**src/rtl/char_rotator.sv**
```systemverilog
// char_rotator: rotates the six-character banner "dE102 " across six
// 7-segment decoder stages. A clock-enable divider produces one rotation
// step every TICK_DIV enabled cycles. Direction is chosen by dir, and load
// returns the banner to its home position.
module char_rotator #(
    parameter int unsigned TICK_DIV = 50_000_000
) (
    input  logic       clk,
    input  logic       reset,
    input  logic       en,
    input  logic       dir,
    input  logic       load,
    output logic [2:0] code_5,
    output logic [2:0] code_4,
    output logic [2:0] code_3,
    output logic [2:0] code_2,
    output logic [2:0] code_1,
    output logic [2:0] code_0,
    output logic [2:0] pos,
    output logic       tick
);

    // Divider width covers TICK_DIV-1 (TICK_DIV >= 2 keeps this >= 1).
    localparam int unsigned        CNT_W   = $clog2(TICK_DIV);
    localparam logic [CNT_W-1:0]   CNT_MAX = CNT_W'(TICK_DIV - 1);
    localparam logic [CNT_W-1:0]   CNT_ONE = CNT_W'(1);
    localparam logic [CNT_W-1:0]   CNT_ZERO = {CNT_W{1'b0}};

    // Character codes
    localparam logic [2:0] CH_D     = 3'b000;
    localparam logic [2:0] CH_E     = 3'b001;
    localparam logic [2:0] CH_1     = 3'b010;
    localparam logic [2:0] CH_0     = 3'b011;
    localparam logic [2:0] CH_2     = 3'b100;
    localparam logic [2:0] CH_BLANK = 3'b111;

    logic [CNT_W-1:0] cnt_q, cnt_d;
    logic [2:0]       pos_q, pos_d;
    logic             tick_q, tick_d;

    // Banner sequence lookup. Any out-of-range index shows blank, so the
    // unused codes 101/110 can never reach the decoders.
    function automatic logic [2:0] seq_code(input logic [2:0] idx);
        logic [2:0] c;
        case (idx)
            3'd0:    c = CH_D;
            3'd1:    c = CH_E;
            3'd2:    c = CH_1;
            3'd3:    c = CH_0;
            3'd4:    c = CH_2;
            3'd5:    c = CH_BLANK;
            default: c = CH_BLANK;
        endcase
        return c;
    endfunction

    // (p + off) mod 6, for p in 0..5 and off in 0..5.
    function automatic logic [2:0] rot_index(input logic [2:0] p, input logic [2:0] off);
        logic [3:0] sum;
        logic [3:0] wrapped;
        logic [2:0] r;
        sum     = {1'b0, p} + {1'b0, off};
        wrapped = sum - 4'd6;
        if (sum >= 4'd6) begin
            r = wrapped[2:0];
        end else begin
            r = sum[2:0];
        end
        return r;
    endfunction

    // Next position when rotating left. Any illegal value falls back to home.
    function automatic logic [2:0] pos_inc(input logic [2:0] p);
        logic [2:0] r;
        if (p >= 3'd5) begin
            r = 3'd0;
        end else begin
            r = p + 3'd1;
        end
        return r;
    endfunction

    // Next position when rotating right. Any illegal value falls back to 5.
    function automatic logic [2:0] pos_dec(input logic [2:0] p);
        logic [2:0] r;
        if ((p == 3'd0) || (p > 3'd5)) begin
            r = 3'd5;
        end else begin
            r = p - 3'd1;
        end
        return r;
    endfunction

    // Next-state logic with priority load > en > hold. Reset is applied in the register.
    always_comb begin
        cnt_d  = cnt_q;
        pos_d  = pos_q;
        tick_d = 1'b0;
        if (load) begin
            cnt_d = CNT_ZERO;
            pos_d = 3'd0;
        end else if (en) begin
            if (cnt_q >= CNT_MAX) begin
                cnt_d  = CNT_ZERO;
                tick_d = 1'b1;
                if (dir) begin
                    pos_d = pos_dec(pos_q);
                end else begin
                    pos_d = pos_inc(pos_q);
                end
            end else begin
                cnt_d = cnt_q + CNT_ONE;
            end
        end else begin
            cnt_d = cnt_q;
            pos_d = pos_q;
        end
    end

    // State registers with synchronous active-high reset.
    always_ff @(posedge clk) begin
        if (reset) begin
            cnt_q  <= CNT_ZERO;
            pos_q  <= 3'd0;
            tick_q <= 1'b0;
        end else begin
            cnt_q  <= cnt_d;
            pos_q  <= pos_d;
            tick_q <= tick_d;
        end
    end

    // Display k shows SEQ[(5 - k + pos) mod 6]. The leftmost display is at offset 0.
    assign code_5 = seq_code(rot_index(pos_q, 3'd0));
    assign code_4 = seq_code(rot_index(pos_q, 3'd1));
    assign code_3 = seq_code(rot_index(pos_q, 3'd2));
    assign code_2 = seq_code(rot_index(pos_q, 3'd3));
    assign code_1 = seq_code(rot_index(pos_q, 3'd4));
    assign code_0 = seq_code(rot_index(pos_q, 3'd5));

    assign pos  = pos_q;
    assign tick = tick_q;

endmodule

```
**config.mk**
```make
export PLATFORM = ihp-sg13g2
export DESIGN_NAME = char_rotator
export DESIGN_NICKNAME = d
export VERILOG_FILES = /design/src/rtl/char_rotator.sv
export SDC_FILE = /design/constraint.sdc
export NUM_CORES = 1
export LEC_CHECK = 0
export BUFFER_PORTS_ARGS = -buffer_cell sg13g2_buf_2
export CELL_PAD_IN_SITES_DETAIL_PLACEMENT = 0
export CELL_PAD_IN_SITES_GLOBAL_PLACEMENT = 1
export CORE_UTILIZATION = 30
export CTS_CLUSTER_DIAMETER = 80
export DETAILED_ROUTE_END_ITERATION = 16
export HOLD_SLACK_MARGIN = 0.12
export PLACE_DENSITY_LB_ADDON = 0.1
export SETUP_SLACK_MARGIN = 0.3
export SYNTH_ARGS = -nofsm -noshare
export SYNTH_HDL_FRONTEND = slang
export SYNTH_SLANG_ARGS = --single-unit
```
**constraint.sdc**
```tcl
create_clock -name clk -period 1.32 [get_ports clk]
set_clock_uncertainty 0.05 [all_clocks]
set_input_delay 0.132 -clock clk [delete_from_list [all_inputs] [get_ports clk]]
set_output_delay 0.132 -clock clk [all_outputs]
set_load 0.01 [all_outputs]
```
==> impl_metrics.json, run 1 <==
{
  "netlist_area_mm2": 0.003072,
  "drv_cap": 0,
  "wire_per_inst_um": 19.09,
  "period_share_pct": 94.72,
  "power_frac_comb_pct": 3.6,
  "finalWirelength_um": 6033,
  "max_freq_mhz": 799.8,
  "rows": 26,
  "cp_slowest_cell": "dfrbpq_2",
  "route.detailed.drc": 0,
  "yosysWarningCount": 1,
  "reg2reg_to": "cnt_q[22]",
  "ios": 27,
  "hpwl_um": 4046,
  "coreArea_mm2": 0.009907,
  "irDropWorstVdd_mv": 4.035,
  "cpMostUsedCell": "and4_2",
  "cp-start-kind": "register",
  "avgViaCountPerCell": 4.927,
  "die_h_um": 136.2,
  "switchingPower_w": 0.0002790,
  "dieArea_mm2": 0.01855,
  "firstDrtPassIters": 4,
  "grt-ovfl-total": 0,
  "num_vias": 1557,
  "post-route-min-period_ns": 1.250,
  "htreeDepth": 3,
  "crit_chain": "and4_2, buf_1, and4_2, and2_2, nand4_1, xor2_1, nor2_2",
  "hp-class": "in2reg",
  "multi_input_area_mm2": 0.001626,
  "io_buffers": 26,
  "fin_nets": 316,
  "reg2regPathDepth": 7,
  "min_to": "pos[1]",
  "worstPathMaxFanout": 6,
  "clock_sinks": 30,
  "p_seq_share_pct": 67.1,
  "powerDensity_mw_per_mm2": 403.5,
  "yosysSeqAreaShare_pct": 47.84,
  "layout.area.seq_mm2": 0.001493,
  "swShare_pct": 15.19,
  "clock-root-buffer": "buf_4",
  "p_int_w": 0.001557,
  "layout_commonest_cell": "buf_1",
  "cts_buffers": 9,
  "synth-seq-cells": 30,
  "antenna_found_initial": 0,
  "endpoint_kind": "register",
  "synth.distinct_cells": 30,
  "cts.clk_slew.worst_paths_ns": 0.04,
  "avgSynthCellArea_um2": 16.17,
  "status": "completed",
  "worstSetupPathType": "reg2reg",
  "arrival_ns": 1.30,
  "fillers": 629,
  "final_cell_area_mm2": 0.004552,
  "postLayoutCoreUtil_pct": 45.95,
  "grt_pass1_wl_um": 9482,
  "cts_tree": "built",
  "slew_headroom_pct": 86.64,
  "area_growth_pct": 48.20,
  "total_leakage_power_nw": 354.9,
  "grt_pass1_vias": 1622,
  "finalMaxSlewViolations": 0,
  "ant_nets": 0,
  "critical_path.reg2reg.startpoint": "cnt_q[14]",
  "clk_latency_ns": 0.23,
  "reg2reg_slack_ns": 0.07,
  "place_congestion": 0.4451,
  "drive_gt1_share_pct": 36.39,
  "synth-main-ff-cell": "dfrbpq_1",
  "drt_iter0_drc": 85,
  "finalSetupViolCount": 0,
  "clockBufferDepth": 2,
  "grt_max_degree": 9,
  "final_cell_mix": "48 x buf_1, 35 x buf_2, 30 x tiehi",
  "min_path_cells": 3,
  "rsz0062_at_grt": "true",
  "max_stage_delay_ns": 0.19,
  "die_x_um": 136.2,
  "hold_viol": 0,
  "grt_usage_pct": 4.640,
  "place_area_mm2": 0.003685,
  "clkPwrFrac_pct": 29.3,
  "taps": 0,
  "hold_start": "reset",
  "synthCells": 190,
  "diodes": 0,
  "required_ns": 1.37,
  "worst_pin_slew_ns": 0.3349,
  "drv_fanout": 0,
  "start_util_pct": 31.01
}
[flip-flops by register name, summed over array words and instances, names as in the netlist]
name / count
cnt_q: 26
pos: 3
tick: 1
[critical path: cells and delay by family, from the launching register on]
family / cells / cell delay, ns
and+or+nand+nor: 5 / 0.68
buffers and inverters: 1 / 0.08
xor gates and xnor gates: 1 / 0.13
DFF: 1 / 0.19
[metrics by stage]
stage	total power [W]	setup WS, ns	setup TNS (ns)	std cells	hold WS, ns
finish	0.001837	0.06970	0	316	0.1331
global placement	0.001287	-0.001021	-0.001021	258	0.2616
detailed placement	0.001287	-0.01671	-0.04308	258	0.2648
floorplan	0.001278	0.01854	0	219	0.2187
CTS	0.001852	0.05391	0	305	0.1223
global route	0.001910	-0.04403	-0.2364	316	0.1322
[what timing repair did]
item	4_1_cts	5_1_grt
hold buffers	1	0
gates resized for setup	35	29
setup buffers	30	11
endpoints found under the setup margin	42	43
pin swaps	15	11
endpoints found under the hold margin	1	0
[power groups by stage]
stage               sequential (W)  clock [W]  combinational [W]
detailed placement         0.00125          0          0.0000408
global route               0.00123   0.000607          0.0000722
finish                     0.00123   0.000539          0.0000654
CTS                        0.00123   0.000567          0.0000538
global placement           0.00125          0          0.0000416
floorplan                  0.00125          0          0.0000317
[logic make-up (layout without fill, tap and decap cells)]
| group | Yosys count | count (layout) | share of synthesized area (%) |
|---|---|---|---|
| and+or+nand+nor | 97 | 97 | 28.12 |
| other | 1 | 30 | 0.2363 |
| buffers and inverters | 16 | 113 | 4.076 |
| muxes | 2 | 2 | 1.181 |
| DFF | 30 | 30 | 47.84 |
| AOI/OAI and AO/OA | 18 | 18 | 6.261 |
| xor gates and xnor gates | 26 | 26 | 12.29 |
[cell usage after synthesis (5+ instances only)]
| cell | count | share of area (%) |
|---|---|---|
| a21o_1 | 5 | 2.1 |
| a21oi_1 | 9 | 2.7 |
| and2_1 | 9 | 2.7 |
| buf_1 | 7 | 1.7 |
| dfrbpq_1 | 30 | 48 |
| inv_1 | 6 | 1.1 |
| nand2_1 | 14 | 3.3 |
| nand3_1 | 10 | 3.0 |
| nand4_1 | 13 | 4.6 |
| nor2_1 | 33 | 7.8 |
| xnor2_1 | 12 | 5.7 |
| xor2_1 | 14 | 6.6 |
[layout make-up]
type                       count  share of cell area [%]
clock inverter                 2                  0.2391
clock buffer                  14                   3.667
inverter                       6                  0.9566
sequential                    30                   32.80
multi-input combinational    143                   35.71
timing repair buffer          91                   21.84
tie                           30                   4.783
[layer usage]
layer / vias up / share of wire [%] / wire [um] / GRT usage (%)
Metal5: - / 0 / 0 / 0
Metal2: 662 / 60 / 3625 / 12.12
Metal1: 875 / - / - / -
Metal4: 0 / 1.7 / 105 / 0
Metal3: 20 / 38 / 2302 / 7.035
[how the worst max path moves through the flow]
stage	startpoint	endpoint	slack, ns	depth (start not counted)
6_report	cnt_q[14]	cnt_q[22]	0.07	7
2_1_floorplan	cnt_q[1]	cnt_q[22]	0.02	7
5_1_grt	cnt_q[0]	cnt_q[23]	-0.04	7
3_5_place_dp	cnt_q[6]	cnt_q[18]	-0.02	7
4_1_cts	cnt_q[15]	pos[0]	0.05	7
3_3_place_gp	cnt_q[14]	pos[1]	-0.001	7
Power figures use the tool's default switching activity.
==> run 2: changes to the inputs <==
ABC_AREA = 1   (was unset)
CORE_MARGIN = 22   (was unset)
==> run 2 against run 1 <==
Effect of this change:
- the run now ends with negative setup slack unresolved
- final area increased by 7.3%
- die area increased by 15%
- sequential share of layout area decreased by 2.2 points
- critical endpoint is now cnt_q[24]
==> impl_metrics.json, run 2 <==
{
  "clock-root-buffer": "buf_4",
  "synth-seq-cells": 30,
  "critPathLaunch": "cnt_q[0]",
  "drv_fanout": 0,
  "num_vias": 1791,
  "endpoint_kind": "register",
  "finalWirelength_um": 6920,
  "drt_iter0_drc": 72,
  "yosysSeqAreaShare_pct": 47.26,
  "timing.final.ws_setup_ns": -0.01116,
  "grt_pass1_wl_um": 11100,
  "grt_usage_pct": 4.654,
  "max_freq_mhz": 751.2,
  "synthTopCellsByArea": "dfrbpq_1 47%, nor2_1 9.1%, nand2_1 8.4%, nor3_1 5.8%, inv_1 4.6%",
  "postLayoutCoreUtil_pct": 49.07,
  "reg2regPathDepth": 10,
  "hpwl_um": 4755,
  "regMostFlops": "cnt_q",
  "required_ns": 1.39,
  "synth_top_area_share_pct": 47.26,
  "largest_reg_flops": 26,
  "powerDensity_mw_per_mm2": 380.1,
  "switchingPower_w": 0.0002948,
  "post-route-min-period_ns": 1.331,
  "power_frac_comb_pct": 4.1,
  "worstSetupPathType": "reg2reg",
  "place_congestion": 0.5204,
  "die_h_um": 145.8,
  "yosysWarningCount": 1,
  "io_buffers": 26,
  "period_share_pct": 100.8,
  "fin_tns_setup_ns": -0.01556,
  "layout_commonest_cell": "buf_1",
  "rows": 26,
  "dp.cells": 305,
  "critical_path.reg2reg.startpoint": "cnt_q[0]",
  "finalMaxSlewViolations": 0,
  "cp-start-kind": "register",
  "cts_buffers": 9,
  "synthTopCellsByCount": "39 x nor2_1, 36 x nand2_1, 30 x dfrbpq_1",
  "synth-main-ff-cell": "dfrbpq_1",
  "diodes": 0,
  "violations": "negative setup slack",
  "cts.clk_slew.worst_paths_ns": 0.04,
  "drv_cap": 0,
  "firstDrtPassIters": 4,
  "cts_tree": "built",
  "taps": 0,
  "finalSetupViolCount": 2,
  "p_int_w": 0.001561,
  "hold_start": "load",
  "fin_nets": 383,
  "clkPwrFrac_pct": 29.5,
  "grt-ovfl-total": 0,
  "yosys.area.top_type": "dfrbpq_1",
  "total_leakage_power_nw": 336.0,
  "wire_per_inst_um": 18.07,
  "start_util_pct": 31.24,
  "ios": 27,
  "swShare_pct": 15.88,
  "synth.distinct_cells": 28,
  "grt_pass1_vias": 1882,
  "arrival_ns": 1.40,
  "irDropWorstVdd_mv": 4.795,
  "clockBufferDepth": 2,
  "route.detailed.drc": 0,
  "p_seq_share_pct": 66.4,
  "hold_viol": 0,
  "synth.most_common_cell": "nor2_1",
  "status": "finished, violations left",
  "worstPathMaxFanout": 3,
  "clk_latency_ns": 0.23,
  "reg2reg_slack_ns": -0.01,
  "dieArea_mm2": 0.02126,
  "avgViaCountPerCell": 4.676,
  "dp_slack_ns": -0.03600,
  "final_cell_mix": "80 x buf_1, 32 x buf_2, 30 x tiehi",
  "htreeDepth": 3,
  "worstSetupEndpoint": "cnt_q[24]",
  "ant_nets": 0,
  "grt_max_degree": 9,
  "avgSynthCellArea_um2": 13.70,
  "antenna_found_initial": 0,
  "rsz0062_at_grt": "true",
  "drive_gt1_share_pct": 37.34,
  "hp-class": "in2reg",
  "worst_pin_slew_ns": 0.2140,
  "slew_headroom_pct": 91.47,
  "reg2reg_to": "cnt_q[24]",
  "totalPowerFinal_w": 0.001857,
  "coreArea_mm2": 0.009954,
  "synthCells": 227,
  "netlist_area_mm2": 0.003110,
  "finalNonFillerCells": 383,
  "die_x_um": 145.8,
  "area_growth_pct": 57.06,
  "clock_sinks": 30
}
==> run 2: cell families (layout without fill, tap and decap cells) <==
group / Yosys count / count (layout) / share of synthesized area, %
simple gates: 136 / 136 / 37.57
xor+xnor: 1 / 1 / 0.4668
other cells: 1 / 30 / 0.2334
compound gates: 23 / 23 / 7.292
buf+inv: 36 / 163 / 7.176
flops: 30 / 30 / 47.26
==> run 2: final cells by class <==
class	count	area, um2
Fill cell	629	5069
Multi-Input combinational cell	160	1673
Sequential cell	30	1497
Timing Repair Buffer	118	1116
Tie cell	30	217.7
Inverter	29	203.2
Clock buffer	14	166.9
Clock inverter	2	10.89
==> run 2: worst max-delay path, stage by stage (launching register included) <==
cell and delay, ns:
dfrbpq_2 0.20, nand2_2 0.06, nor2_2 0.07, nand3_1 0.13
nor3_2 0.12, nand4_1 0.16, nor3_2 0.14, buf_1 0.10
nand4_1 0.08, nand2_1 0.06, nor2b_2 0.03
==> run 2: what timing repair did <==
item / CTS / global route
pin swaps: 20 / 23
hold buffers: 3 / 0
cloned: 0 / 0
endpoints found under the setup margin: 40 / 41
resized for setup: 56 / 24
endpoints found under the hold margin: 3 / 0
setup buffers: 43 / 16
==> run 2: worst min path at each step <==
stage,endpoint,cells past startpoint
after CTS,cnt_q[15],4
after global routing,cnt_q[15],4
final,cnt_q[15],4
after floorplan,cnt_q[22],3
after global placement,cnt_q[21],2
after detailed placement,cnt_q[21],2
==> run 2: per-stage QoR <==
step           cell area, um2  hold WS (ns)
2_1_floorplan            3391        0.2091
3_3_place_gp             3807        0.2470
3_5_place_dp             3807        0.2517
4_1_cts                  4656        0.1855
5_1_grt                  4884        0.1859
6_report                 4884        0.1938
==> run 2: power by group through the flow <==
stage          logic [W]  registers (W)  clock network [W]
2_1_floorplan  0.0000314        0.00125                  0
3_3_place_gp   0.0000525        0.00125                  0
3_5_place_dp   0.0000514        0.00125                  0
4_1_cts        0.0000730        0.00123           0.000571
5_1_grt        0.0000829        0.00123           0.000613
6_report       0.0000755        0.00123           0.000548
==> run 2: layer usage <==
metal   global-route usage [%]  up-vias  routed length [um]  part of all wire, %
Metal1                       -     1031                   -                    -
Metal5                       0        -                   0                    0
Metal2                   12.42      743                4147                   60
Metal4                       0        0                  64                 0.92
Metal3                   6.875       17                2708                   39
